===== config.mk =====
export PLATFORM = ihp-sg13g2
export DESIGN_NAME = bram_stream_reader_flat
export DESIGN_NICKNAME = d
export VERILOG_FILES = /design/src/rtl/bram_stream_reader_if.sv /design/src/rtl/bram_stream_reader.sv /design/src/flat_wrapper.sv
export SDC_FILE = /design/constraint.sdc
export NUM_CORES = 1
export LEC_CHECK = 0
export BUFFER_PORTS_ARGS = -buffer_cell sg13g2_buf_4
export CAP_MARGIN = 20
export CORE_MARGIN = 20
export CORE_UTILIZATION = 55
export DETAILED_ROUTE_END_ITERATION = 8
export GPL_TIMING_DRIVEN = 1
export PLACE_DENSITY = 0.81
export SYNTH_ARGS = -nofsm -noshare
export SYNTH_HDL_FRONTEND = slang
export SYNTH_SLANG_ARGS = --single-unit

===== constraint.sdc =====
create_clock -name clock -period 3.79 [get_ports clock]
set_clock_uncertainty 0.05 [all_clocks]
set_input_delay 0.9475 -clock clock [delete_from_list [all_inputs] [get_ports clock]]
set_output_delay 0.9475 -clock clock [all_outputs]
set_load 0.01 [all_outputs]

===== src/rtl/bram_stream_reader_if.sv =====
// Handshake bundle for bram_stream_reader: command channel, BRAM read port and output stream.
//   master : the reader (takes the command, drives the BRAM read and the output stream)
//   slave  : the environment (issues commands, models the BRAM, consumes the stream)
// Signals:
//   cmd_valid/cmd_ready/cmd_addr/cmd_length    command handshake
//   bram_read_en/bram_read_addr/bram_read_data BRAM read port (1-cycle registered latency)
//   out_valid/out_ready/out_data/out_last      byte stream
//   done                                       one-cycle completion pulse
interface bram_stream_reader_if #(
  parameter int unsigned ADDR_WIDTH = 10
);
  logic                  cmd_valid;
  logic                  cmd_ready;
  logic [ADDR_WIDTH-1:0] cmd_addr;
  logic [ADDR_WIDTH:0]   cmd_length;
  logic                  bram_read_en;
  logic [ADDR_WIDTH-1:0] bram_read_addr;
  logic [7:0]            bram_read_data;
  logic                  out_valid;
  logic                  out_ready;
  logic [7:0]            out_data;
  logic                  out_last;
  logic                  done;

  modport master (
    input  cmd_valid, cmd_addr, cmd_length, bram_read_data, out_ready,
    output cmd_ready, bram_read_en, bram_read_addr, out_valid, out_data, out_last, done
  );

  modport slave (
    output cmd_valid, cmd_addr, cmd_length, bram_read_data, out_ready,
    input  cmd_ready, bram_read_en, bram_read_addr, out_valid, out_data, out_last, done
  );
endinterface


===== src/rtl/bram_stream_reader.sv =====
// Read-side master for bram_t byte memories. Takes a (start address, length) command, reads the
// BRAM one byte per cycle through a 3-entry FIFO and returns a valid/ready byte stream with a
// last flag, followed by a one-cycle done pulse.
// Ports:
//   clock  single clock for the block and the attached BRAM
//   reset  asynchronous, active-high reset; aborts any command in progress
//   bus    bram_stream_reader_if.master (command, BRAM read port, output stream, done)
// Optional feature: define BRAM_READER_OFFSET_SUB_EN to subtract OFFSET (8-bit wrap) from every
// byte before it enters the FIFO; otherwise bytes pass unmodified and OFFSET is ignored.
module bram_stream_reader #(
  parameter int unsigned ADDR_WIDTH = 10,
  parameter logic [7:0]  OFFSET     = 8'd0
) (
  input logic                   clock,
  input logic                   reset,
  bram_stream_reader_if.master  bus
);

  typedef enum logic [1:0] {StIdle, StFetch, StDrain, StDone} state_e;

  state_e                state_q;
  logic [ADDR_WIDTH-1:0] addr_q;
  logic [ADDR_WIDTH:0]   remaining_q;
  logic                  inflight_q;
  logic                  inflight_last_q;
  logic [7:0]            fifo_data_q [3];
  logic [2:0]            fifo_last_q;
  logic [1:0]            wr_ptr_q;
  logic [1:0]            rd_ptr_q;
  logic [1:0]            count_q;

  logic                  accept;
  logic                  issue;
  logic                  push;
  logic                  pop;
  logic                  final_issue;
  logic [7:0]            push_data;

  assign accept = bus.cmd_valid && bus.cmd_ready;

  // Credit rule: bytes in the FIFO plus the one in flight never exceed 3, so a push can never
  // hit a full FIFO. Deliberately independent of out_ready.
  assign issue = (state_q == StFetch) && (remaining_q != '0) &&
                 (({1'b0, count_q} + {2'b00, inflight_q}) < 3'd3);
  assign final_issue = issue && (remaining_q == {{ADDR_WIDTH{1'b0}}, 1'b1});

  assign push = inflight_q;
  assign pop  = bus.out_valid && bus.out_ready;

`ifdef BRAM_READER_OFFSET_SUB_EN
  assign push_data = bus.bram_read_data - OFFSET;
`else
  assign push_data = bus.bram_read_data;
  logic unused_offset;
  assign unused_offset = ^OFFSET;
`endif

  assign bus.cmd_ready      = (state_q == StIdle) && !reset;
  assign bus.bram_read_en   = issue;
  assign bus.bram_read_addr = addr_q;
  assign bus.out_valid      = (count_q != 2'd0);
  assign bus.out_data       = fifo_data_q[rd_ptr_q];
  assign bus.out_last       = fifo_last_q[rd_ptr_q];
  assign bus.done           = (state_q == StDone);

  function automatic logic [1:0] ptr_inc(input logic [1:0] p);
    return (p == 2'd2) ? 2'd0 : p + 2'd1;
  endfunction

  always_ff @(posedge clock or posedge reset) begin
    if (reset) begin
      state_q         <= StIdle;
      addr_q          <= '0;
      remaining_q     <= '0;
      inflight_q      <= 1'b0;
      inflight_last_q <= 1'b0;
      fifo_data_q[0]  <= 8'd0;
      fifo_data_q[1]  <= 8'd0;
      fifo_data_q[2]  <= 8'd0;
      fifo_last_q     <= 3'b000;
      wr_ptr_q        <= 2'd0;
      rd_ptr_q        <= 2'd0;
      count_q         <= 2'd0;
    end else begin
      // Read pipeline: BRAM data for a read issued last cycle is present now.
      inflight_q      <= issue;
      inflight_last_q <= final_issue;
      if (push) begin
        fifo_data_q[wr_ptr_q] <= push_data;
        fifo_last_q[wr_ptr_q] <= inflight_last_q;
        wr_ptr_q              <= ptr_inc(wr_ptr_q);
      end
      if (pop) begin
        rd_ptr_q <= ptr_inc(rd_ptr_q);
      end
      count_q <= count_q + {1'b0, push} - {1'b0, pop};

      if (issue) begin
        addr_q      <= addr_q + ADDR_WIDTH'(1);
        remaining_q <= remaining_q - (ADDR_WIDTH + 1)'(1);
      end

      unique case (state_q)
        StIdle: begin
          if (accept) begin
            addr_q      <= bus.cmd_addr;
            remaining_q <= bus.cmd_length;
            // A zero-length command passes through DRAIN (already empty), so done
            // lands two cycles after acceptance.
            state_q     <= (bus.cmd_length == '0) ? StDrain : StFetch;
          end
        end
        StFetch: begin
          if (final_issue) state_q <= StDrain;
        end
        StDrain: begin
          // Nothing in flight and either empty, or the last byte leaves this cycle.
          if (!inflight_q && ((count_q == 2'd0) || ((count_q == 2'd1) && pop))) begin
            state_q <= StDone;
          end
        end
        StDone: begin
          state_q <= StIdle;
        end
        default: begin
          state_q <= StIdle;
        end
      endcase
    end
  end

endmodule

===== src/flat_wrapper.sv =====
// flat-port wrapper written by rule: the top's interface ports become plain ports
module bram_stream_reader_flat 
#(
  parameter int unsigned ADDR_WIDTH = 10,
  parameter logic [7:0]  OFFSET     = 8'd0
)
  (clock, reset, bus_cmd_valid, bus_cmd_addr, bus_cmd_length, bus_bram_read_data, bus_out_ready, bus_cmd_ready, bus_bram_read_en, bus_bram_read_addr, bus_out_valid, bus_out_data, bus_out_last, bus_done);
  bram_stream_reader_if #(.ADDR_WIDTH(ADDR_WIDTH)) bus_i ();
  input logic clock;
  input logic reset;
  input wire logic [$bits(bus_i.cmd_valid)-1:0] bus_cmd_valid;
  input wire logic [$bits(bus_i.cmd_addr)-1:0] bus_cmd_addr;
  input wire logic [$bits(bus_i.cmd_length)-1:0] bus_cmd_length;
  input wire logic [$bits(bus_i.bram_read_data)-1:0] bus_bram_read_data;
  input wire logic [$bits(bus_i.out_ready)-1:0] bus_out_ready;
  output wire logic [$bits(bus_i.cmd_ready)-1:0] bus_cmd_ready;
  output wire logic [$bits(bus_i.bram_read_en)-1:0] bus_bram_read_en;
  output wire logic [$bits(bus_i.bram_read_addr)-1:0] bus_bram_read_addr;
  output wire logic [$bits(bus_i.out_valid)-1:0] bus_out_valid;
  output wire logic [$bits(bus_i.out_data)-1:0] bus_out_data;
  output wire logic [$bits(bus_i.out_last)-1:0] bus_out_last;
  output wire logic [$bits(bus_i.done)-1:0] bus_done;
  assign bus_i.cmd_valid = bus_cmd_valid;
  assign bus_i.cmd_addr = bus_cmd_addr;
  assign bus_i.cmd_length = bus_cmd_length;
  assign bus_i.bram_read_data = bus_bram_read_data;
  assign bus_i.out_ready = bus_out_ready;
  assign bus_cmd_ready = bus_i.cmd_ready;
  assign bus_bram_read_en = bus_i.bram_read_en;
  assign bus_bram_read_addr = bus_i.bram_read_addr;
  assign bus_out_valid = bus_i.out_valid;
  assign bus_out_data = bus_i.out_data;
  assign bus_out_last = bus_i.out_last;
  assign bus_done = bus_i.done;
  bram_stream_reader #(.ADDR_WIDTH(ADDR_WIDTH), .OFFSET(OFFSET)) u_core (.clock(clock), .reset(reset), .bus(bus_i));
endmodule

==> summary.md, run 1 <==
| Metric | Value |
|---|---|
| Area Growth Syn to Fin | 24.3% |
| Final setup viols | 0 |
| Share of layout cells above drive strength 1 | 0.200 |
| Drt first pass iters | 4 |
| # Max-Cap Violations | 0 |
| CTS Buf Count | 17 |
| Unique masters post-synth | 29 |
| Initial Utilization | 0.571 |
| Longest Clk Path Bufs | 2 |
| Avg Cell Area, Syn | 18.2 um^2 |
| RSZ-0062 raised after global routing | no |
| First-pass GRT wire length | 14700 um |
| Post-synth top area share | 0.543 |
| Well Taps | 0 |
| Power, Total | 2610 uW |
| CP Cell Sequence | nor2b_1 -> buf_1 -> nand2_1 -> o21ai_1 -> buf_4 |
| CP Max Fanout | 7 |
| Initial antenna violation count | 0 |
| Via Count | 2190 |
| Status | complete, but fails checks |
| Root Buffer | buf_4 |
| Sequential share of the synthesized area | 0.543 |
| R2R Path End | u_core.bus.bram_read_addr[3] |
| Final min period | 2.32 ns |
| Leak | 0.213 uW |
| Hold WC Path Type | flip-flop to flip-flop |
| WL/cell | 24.2 um |
| Crit path from | u_core.rd_ptr_q[0] |
| Post-Syn Area | 0.00524 mm^2 |
| CTS tree | done |
| Metal3 Routed Length | 3690 um |
| Most common cell after layout, fill and taps aside | dfrbpq_1 |
| Die Y-Extent | 138 um |
| Cell family with most CP delay | simple AND/OR/NAND/NOR gates |
| DRC violations left | 0 |
| R2r setup slk | 2.34 ns |
| Fmax | 431 MHz |
| Core Region | 0.00916 mm^2 |
| Critical path class | flip-flop to output pin |
| Worst path buffer plus inverter count | 2 |
| Die width | 138 um |
| Syn Inst Count | 287 |
| # clock sinks | 58 |
| Reg-to-reg critical path startpoint | u_core.state_q[0] |
| PwrDens | 401 mW/mm^2 |
| WL Metal2 | 5220 um |
| Arr. time, crit path | 1.32 ns |
| Most frequent cells in the layout | dfrbpq_1 (58), buf_4 (56), nand2_1 (29), mux2_1 (29) |
| Routability cong. | 0.523 |
| CTS H-Tree Depth | 4 |
| Die ar. | 0.0189 mm^2 |
| Slew @ Worst Pin | 0.336 ns |
| Dominant synthesized flop cell | dfrbpq_1 |
| Vias in the first global route | 2286 |
| TNS Setup | 0 ns |
| Worst-Skew Late Latency | 0.33 ns |
| Detailed placement HPWL | 7230 um |
| Synth top area cells | dfrbpq_1 (54%), mux2_1 (10%), o21ai_1 (4.3%) |
| Largest net degree at the start of global routing | 17 |
| Worst-path clk slew | 0.03 ns |
| # diodes | 0 |
| Synth area leader | dfrbpq_1 |
| Metal4 Routed Length | 178 um |
| CTS hold repair buffers | 0 |
| First DRT Iteration DRCs | 168 |
| GRT Total Usage | 0.0701 |
| Routed Antenna Nets | 0 |
| Max-fanout violation count | 1 |
| Total global routing overflow | 0 |
| Worst EP required | 2.79 ns |
| Reg2Reg Depth | 6 |
| Row Count | 25 |
| Multi-input combinational cell area | 0.00221 mm^2 |
| Vias per inst | 5.84 |
| Wirelength, routed | 9090 um |
| Register area | 0.00284 mm^2 |
| Max-slew violation count | 0 |
| Max incr delay on CP | 0.28 ns |
| Final-layout fill cell count | 424 |
| YS warnings | 1 |
| Post-Syn Nets | 320 |
| Final worst-path cycle share | 0.613 |
| Fin. Hold Viols | 0 |
| Slowest CP cell | nor2b_1 |
| Critical Path End Type | output pin |
| Number of cells on the critical path | 5 |
| Rel. slew slack | 0.866 |
| Synthesis-stage register bit count | 58 |
| IO buf count | 55 |
| Failing checks | fanout limit |
| Num ports | 56 |
| CTS resizes | 0 |
| Critical Path Sink | bus_out_last |
| Worst VDD drop | 3.14 mV |
| Setup bufs post-CTS | 0 |
| CP Launch Type | flip-flop |
| Net count reported at finish | 404 |
[cells in the mapped netlist (all sizes together) (3+ instances only)]
master / instances
a21o: 3
nor4: 9
xnor2: 14
and2: 3
a21oi: 23
nand2: 29
a22oi: 3
nor2: 16
mux2: 29
nor3: 16
nand2b: 3
buf: 15
inv: 9
dfrbpq: 58
nor2b: 16
or2: 3
or4: 3
o21ai: 25
nand4: 3
[state kept, by name, summed over array words and instances (netlist names)]
name / count
u_core.bus.bram_read_addr: 10
u_core.fifo_last_q: 3
u_core.inflight_q: 1
u_core.state_q: 2
u_core.remaining_q: 11
u_core.count_q: 2
u_core.wr_ptr_q: 2
u_core.fifo_data_q: 24
u_core.inflight_last_q: 1
u_core.rd_ptr_q: 2
[logic make-up after synthesis]
group / after synthesis / share of synthesized area
xor gates and xnor gates: 14 / 0.0388
muxes: 29 / 0.100
AOI/OAI and AO/OA: 54 / 0.0967
and+or+nand+nor: 108 / 0.187
DFF: 58 / 0.543
buffers and inverters: 24 / 0.0347
[layer usage]
metal,up-vias,GRT usage,part of all wire
Metal5,-,0,0
Metal4,0,0,0.020
Metal3,41,0.100,0.41
Metal2,929,0.192,0.57
Metal1,1220,-,-
[stage by stage]
step	cell area, um^2	std cells	worst slack (ns)	hold WS, ns	util
after global placement	6080	352	1.50	0.241	0.664
after floorplan	5240	287	1.57	0.221	-
after detailed placement	6080	352	1.48	0.253	0.664
after CTS	6510	375	1.44	0.266	0.710
after global routing	6510	375	1.34	0.274	0.710
final	6510	375	1.47	0.260	0.710
[power by group]
part | switching, uW | internal (uW)
Clock | 174 | 322
Sequential | 145 | 1210
Combinational | 327 | 435
Total | 646 | 1970
[worst min-delay path by stage]
stage,slack [ns],depth (start not counted),start,end
2_1_floorplan,0.22,2,u_core.remaining_q[10],u_core.remaining_q[10]
3_3_place_gp,0.24,2,u_core.remaining_q[10],u_core.remaining_q[10]
3_5_place_dp,0.25,2,u_core.wr_ptr_q[1],u_core.wr_ptr_q[1]
4_1_cts,0.27,1,u_core.fifo_data_q[18],u_core.fifo_data_q[18]
5_1_grt,0.27,1,u_core.fifo_data_q[18],u_core.fifo_data_q[18]
6_report,0.26,2,u_core.wr_ptr_q[1],u_core.wr_ptr_q[1]
[worst register-to-register path, stage by stage (launching register included)]
cell	delay, ns
dfrbpq_1	0.22
nor2b_1	0.26
nand2_1	0.23
buf_1	0.17
nor4_1	0.21
xnor2_1	0.14
o21ai_1	0.07
[area by class of cell]
type                       instances  area share
multi-input combinational        205       0.340
sequential                        58       0.437
inverter                           9     0.00753
clock inverter                     6     0.00502
timing repair buffer              80       0.151
clock buffer                      17      0.0602
Note: power is estimated with default switching activity, not from simulation.
==> inputs of run 2 (changes only) <==
- clock period: 3.79 -> 2.3 ns (I/O delays scaled with it)
==> summary.md, run 2 (synthesis results as in run 1) <==
| Metric | Value |
|---|---|
| Status | complete, but fails checks (unchanged) |
| Failing checks | fanout limit (unchanged) |
| Power, Total | 4320 uW (was 2610 uW) |
| Final worst-path cycle share | 0.836 |
| Worst VDD drop | 5.06 mV (was 3.14 mV) |
| Row Count | 25 (unchanged) |
| Largest Register | u_core.fifo_data_q (unchanged) |
| Final setup viols | 0 (unchanged) |
| R2r setup slk | 0.80 ns (was 2.34 ns) |
| Total global routing overflow | 0 (unchanged) |
| CP Max Fanout | 6 (was 7) |
| Hold path cells | 2 (unchanged) |
| Fin. Hold Viols | 0 (unchanged) |
| TNS Setup | 0 ns (unchanged) |
| Initial antenna violation count | 0 (unchanged) |
| Worst EP required | 1.67 ns (was 2.79 ns) |
| Net count reported at finish | 405 (was 404) |
| Max-slew violation count | 0 (unchanged) |
| WL/cell | 24.2 um (about the same) |
| Final core occ | 0.711 (was 0.710) |
| Reg-to-reg critical path startpoint | u_core.inflight_q (was u_core.state_q[0]) |
| CTS H-Tree Depth | 4 (unchanged) |
| Die ar. | 0.0189 mm^2 (unchanged) |
| Max incr delay on CP | 0.28 ns (about the same) |
| Well Taps | 0 (unchanged) |
| Final-layout fill cell count | 424 (unchanged) |
| Drt first pass iters | 4 (unchanged) |
| Critical Path End Type | output pin (unchanged) |
| Most frequent cells in the layout | dfrbpq_1 (58), buf_4 (56), nand2_1 (29), mux2_1 (29) (unchanged) |
| Placed insts | 353 (was 352) |
| Routing usage on Metal3 | 0.0996 (was 0.100) |
| Via Count | 2232 (was 2190) |
| Slowest CP cell | nor4_2 (was nor2b_1) |
| Worst path buffer plus inverter count | 1 (was 2) |
| Num ports | 56 (unchanged) |
| Leak | 0.215 uW (was 0.213 uW) |
| Gr busiest metal | Metal2 (unchanged) |
| Post-layout worst setup margin | 0.378 ns (was 1.47 ns) |
| Worst-Skew Late Latency | 0.33 ns (about the same) |
| Grt Metal4 use | 0 (unchanged) |
| Worst-path clk slew | 0.03 ns (about the same) |
| First DRT Iteration DRCs | 147 (was 168) |
| Largest net degree at the start of global routing | 17 (unchanged) |
| CP Launch Type | flip-flop (unchanged) |
| CTS hold repair buffers | 0 (unchanged) |
| Longest Clk Path Bufs | 2 (unchanged) |
| Max-fanout violation count | 1 (unchanged) |
| Setup bufs post-CTS | 0 (unchanged) |
| Hold EP | u_core.remaining_q[10] (was u_core.wr_ptr_q[1]) |
| IO buf count | 55 (unchanged) |
| GRT Total Usage | 0.0691 (was 0.0701) |
| Vias in the first global route | 2304 (was 2286) |
| Wirelength, routed | 9090 um (unchanged) |
| CP Cell Sequence | or4_1 -> nor4_2 -> nor2_2 -> buf_4 (was nor2b_1 -> buf_1 -> nand2_1 -> o21ai_1 -> buf_4) |
| # diodes | 0 (unchanged) |
| CTS tree | done (unchanged) |
| GR Util Metal2 | 0.188 (was 0.192) |
| # Max-Cap Violations | 0 (unchanged) |
| Area Growth Syn to Fin | 24.5% (was 24.3%) |
| Die width | 138 um (unchanged) |
| Hold Crit Start | u_core.remaining_q[10] (was u_core.wr_ptr_q[1]) |
| PwrDens | 663 mW/mm^2 (was 401 mW/mm^2) |
| R2R Path End | u_core.fifo_data_q[22] (was u_core.bus.bram_read_addr[3]) |
| DRC violations left | 0 (unchanged) |
| Fmax | 520 MHz |
| Max reg flops | 24 (unchanged) |
| Critical path class | flip-flop to output pin (unchanged) |
| Detailed placement HPWL | 7200 um (was 7230 um) |
| First-pass GRT wire length | 14500 um (was 14700 um) |
| Vias per inst | 5.94 (was 5.84) |
| Initial Utilization | 0.571 (unchanged) |
| Core Region | 0.00916 mm^2 (unchanged) |
| Reg2Reg Depth | 5 (was 6) |
| CTS Buf Count | 17 (unchanged) |
| Routability cong. | 0.524 (was 0.523) |
| Rel. slew slack | 0.813 (was 0.866) |
| Slew @ Worst Pin | 0.470 ns (was 0.336 ns) |
| Final instance count without filler cells | 376 (was 375) |
| Cell family with most CP delay | simple AND/OR/NAND/NOR gates (unchanged) |
| RSZ-0062 raised after global routing | no (unchanged) |
| Die Y-Extent | 138 um (unchanged) |
| Most common cell after layout, fill and taps aside | dfrbpq_1 (unchanged) |
| CTS resizes | 0 (unchanged) |
| Arr. time, crit path | 1.30 ns (was 1.32 ns) |
| Dpl ws | 0.648 ns (was 1.48 ns) |
| # clock sinks | 58 (unchanged) |
| Final min period | 1.92 ns |
| Share of layout cells above drive strength 1 | 0.202 (was 0.200) |
| Root Buffer | buf_4 (unchanged) |
| Routed Antenna Nets | 0 (unchanged) |
| Hold WC Path Type | flip-flop to flip-flop (unchanged) |
==> run 2: cell types whose count changed in the layout (fill, tap and decap cells not counted), sizes merged <==
cell  change
buf       +1
==> run 2: report_power, final <==
group | total [uW] | switching (uW) | internal (uW)
Clock | 816 | 285 | 530
Combinational | 1270 | 552 | 722
Sequential | 2230 | 235 | 1990
==> run 2: area by class of cell <==
cell class	count	area, um^2	share of cell area
Clock buffer	17	392	0.0601
Clock inverter	6	32.7	0.00501
Inverter	9	49.0	0.00752
Multi-Input combinational cell	205	2210	0.340
Sequential cell	58	2840	0.436
Timing Repair Buffer	81	989	0.152
==> run 2: worst max path at each step <==
stage,slack [ns],startpoint,end,cells past startpoint
floorplan,0.45,reset,u_core.bus.bram_read_addr[0],1
global placement,0.70,reset,u_core.bus.bram_read_addr[9],7
global route,0.25,u_core.count_q[0],bus_bram_read_en,4
CTS,0.37,u_core.count_q[0],bus_bram_read_en,4
detailed placement,0.65,reset,u_core.bus.bram_read_addr[4],7
finish,0.38,u_core.remaining_q[8],bus_bram_read_en,4
==> run 2: through the flow <==
step	area (um^2)	hold slack, ns
6_report	6520	0.261
5_1_grt	6520	0.276
4_1_cts	6520	0.259
3_5_place_dp	6090	0.248
3_3_place_gp	6090	0.245
2_1_floorplan	5240	0.221
==> run 2: worst min-delay path, cell delays in order (launching register included) <==
cell	delay [ns]
dfrbpq_1	0.18
nand2_1	0.04
o21ai_1	0.05
==> run 2: routing by layer <==
layer | routed length, um | vias to the layer above
Metal5 | 0 | -
Metal4 | 204 | 0
Metal3 | 3830 | 34
Metal2 | 5050 | 982
Metal1 | - | 1216
==> inputs of run 3 (changes only) <==
- clock period: 2.3 -> 1.91 ns (I/O delays scaled with it)
==> summary.md, run 3 (synthesis results as in run 1) <==
| Metric | Value |
|---|---|
| Worst-path clk slew | 0.03 ns (about the same) |
| Row Count | 25 (unchanged) |
| Cell family with most CP delay | simple AND/OR/NAND/NOR gates (unchanged) |
| Failing checks | fanout limit (unchanged) |
| Fin. Hold Viols | 0 (unchanged) |
| TNS Setup | 0 ns (unchanged) |
| Rel. slew slack | 0.815 (was 0.813) |
| Largest Register | u_core.fifo_data_q (unchanged) |
| # Max-Cap Violations | 0 (unchanged) |
| Metal4 Routed Length | 266 um (was 204 um) |
| Most common cell after layout, fill and taps aside | dfrbpq_1 (unchanged) |
| Root Buffer | buf_4 (unchanged) |
| Hold WC Path Type | flip-flop to flip-flop (unchanged) |
| Net count reported at finish | 412 (was 405) |
| WL Metal2 | 5160 um (was 5050 um) |
| Final setup viols | 0 (unchanged) |
| Wirelength, routed | 9280 um (was 9090 um) |
| # diodes | 0 (unchanged) |
| Max-fanout violation count | 1 (unchanged) |
| Slowest CP cell | or4_1 (was nor4_2) |
| Initial antenna violation count | 0 (unchanged) |
| Via Count | 2333 (was 2232) |
| CTS H-Tree Depth | 4 (unchanged) |
| Max reg flops | 24 (unchanged) |
| Worst EP required | 1.38 ns (was 1.67 ns) |
| Final core occ | 0.717 (was 0.711) |
| Die ar. | 0.0189 mm^2 (unchanged) |
| First-pass GRT wire length | 14600 um (was 14500 um) |
| DRC violations left | 0 (unchanged) |
| Die width | 138 um (unchanged) |
| Fmax | 570 MHz |
| CTS Buf Count | 17 (unchanged) |
| Max incr delay on CP | 0.29 ns (was 0.28 ns) |
| RSZ-0062 raised after global routing | no (unchanged) |
| Area Growth Syn to Fin | 25.5% (was 24.5%) |
| Die Y-Extent | 138 um (unchanged) |
| Final min period | 1.76 ns |
| Routed Antenna Nets | 0 (unchanged) |
| WL/cell | 24.2 um (about the same) |
| Longest Clk Path Bufs | 2 (unchanged) |
| Most frequent cells in the layout | dfrbpq_1 (58), buf_4 (56), buf_1 (33) (was dfrbpq_1 (58), buf_4 (56), nand2_1 (29), mux2_1 (29)) |
| Slew @ Worst Pin | 0.465 ns (was 0.470 ns) |
| GRT Total Usage | 0.0694 (was 0.0691) |
| Core Region | 0.00916 mm^2 (unchanged) |
| Worst VDD drop | 10.6 mV (was 5.06 mV) |
| Well Taps | 0 (unchanged) |
| Arr. time, crit path | 1.23 ns (was 1.30 ns) |
| Status | complete, but fails checks (unchanged) |
| PwrDens | 794 mW/mm^2 (was 663 mW/mm^2) |
| Worst path buffer plus inverter count | 1 (unchanged) |
| Metal3 Routed Length | 3860 um (was 3830 um) |
| # clock sinks | 58 (unchanged) |
| Share of layout cells above drive strength 1 | 0.198 (was 0.202) |
| CP Launch Type | flip-flop (unchanged) |
| Routability cong. | 0.523 (was 0.524) |
| Critical path class | flip-flop to output pin (unchanged) |
| CP Max Fanout | 4 (was 6) |
| Detailed placement HPWL | 7250 um (was 7200 um) |
| CTS hold repair buffers | 0 (unchanged) |
| Largest net degree at the start of global routing | 17 (unchanged) |
| Worst-Skew Late Latency | 0.34 ns (was 0.33 ns) |
| IO buf count | 55 (unchanged) |
| Num ports | 56 (unchanged) |
| CTS tree | done (unchanged) |
| Leak | 0.212 uW (was 0.215 uW) |
| Initial Utilization | 0.571 (unchanged) |
| Vias in the first global route | 2312 (was 2304) |
| Critical Path End Type | output pin (unchanged) |
| Drt first pass iters | 4 (unchanged) |
| Total global routing overflow | 0 (unchanged) |
| Max-slew violation count | 0 (unchanged) |
| CP Cell Sequence | or4_1 -> nor4_2 -> nor2_2 -> buf_4 (unchanged) |
| First DRT Iteration DRCs | 127 (was 147) |
| Final worst-path cycle share | 0.919 |
| Vias per inst | 6.09 (was 5.94) |
## run 3: cell types whose count changed in the layout (fill, tap and decap cells not counted)
| cell | previous run | this run |
|---|---|---|
| buf_1 | 25 | 33 |
| buf_2 | 1 | 0 |
| nor2b_1 | 16 | 15 |
| nor2b_2 | 0 | 1 |
## run 3: routing by layer
metal | share of wire | track usage
Metal2 | 0.56 | 0.183
Metal3 | 0.42 | 0.104
Metal4 | 0.029 | 0
Metal5 | 0 | 0
## run 3: what timing repair did
action / 4_1_cts / 5_1_grt
setup buffers: 0 / 2
resized for setup: 0 / 1
setup endpoints to repair: 0 / 4
hold endpoints to repair: 0 / 0
## run 3: worst reg2reg max path, stage by stage, from the launching register on
cell and delay (ns):
dfrbpq_1 0.20, or4_1 0.29, nor3_1 0.33, nand4_1 0.26, nand2_1 0.09, o21ai_1 0.05
## run 3: metrics by stage
step | instance area, um^2 | setup slack [ns] | total power (uW) | instances | hold slack, ns
after global placement | 6130 | 0.471 | 4200 | 358 | 0.234
final | 6570 | 0.154 | 5220 | 383 | 0.247
after detailed placement | 6130 | 0.462 | 4240 | 358 | 0.239
after CTS | 6550 | 0.0994 | 5250 | 381 | 0.246
after floorplan | 5240 | 0.158 | 3640 | 287 | 0.221
after global routing | 6570 | 0.0135 | 5490 | 383 | 0.231
## run 3: final timing paths
kind	startpoint	endpoint	slack, ns	cells after the start
hold / removal	u_core.remaining_q[10]	u_core.remaining_q[10]	0.25	2
hold reg to reg	u_core.remaining_q[10]	u_core.remaining_q[10]	0.25	2
min in group asynchronous	reset	u_core.fifo_data_q[9]	0.52	3
max in group asynchronous	reset	u_core.fifo_data_q[18]	0.97	4
setup reg to reg	u_core.remaining_q[3]	u_core.state_q[0]	0.52	5
setup / recovery	u_core.remaining_q[3]	bus_bram_read_en	0.15	4
## run 3: where the power goes
part	switching [uW]	internal, uW
logic	666	881
clock network	347	639
registers	284	2400
## run 3: cell type report
type	instances	area [um^2]
Clock buffer	17	392
Clock inverter	6	32.7
Fill cell	411	2590
Inverter	9	49.0
Multi-Input combinational cell	205	2220
Sequential cell	58	2840
Timing Repair Buffer	88	1040
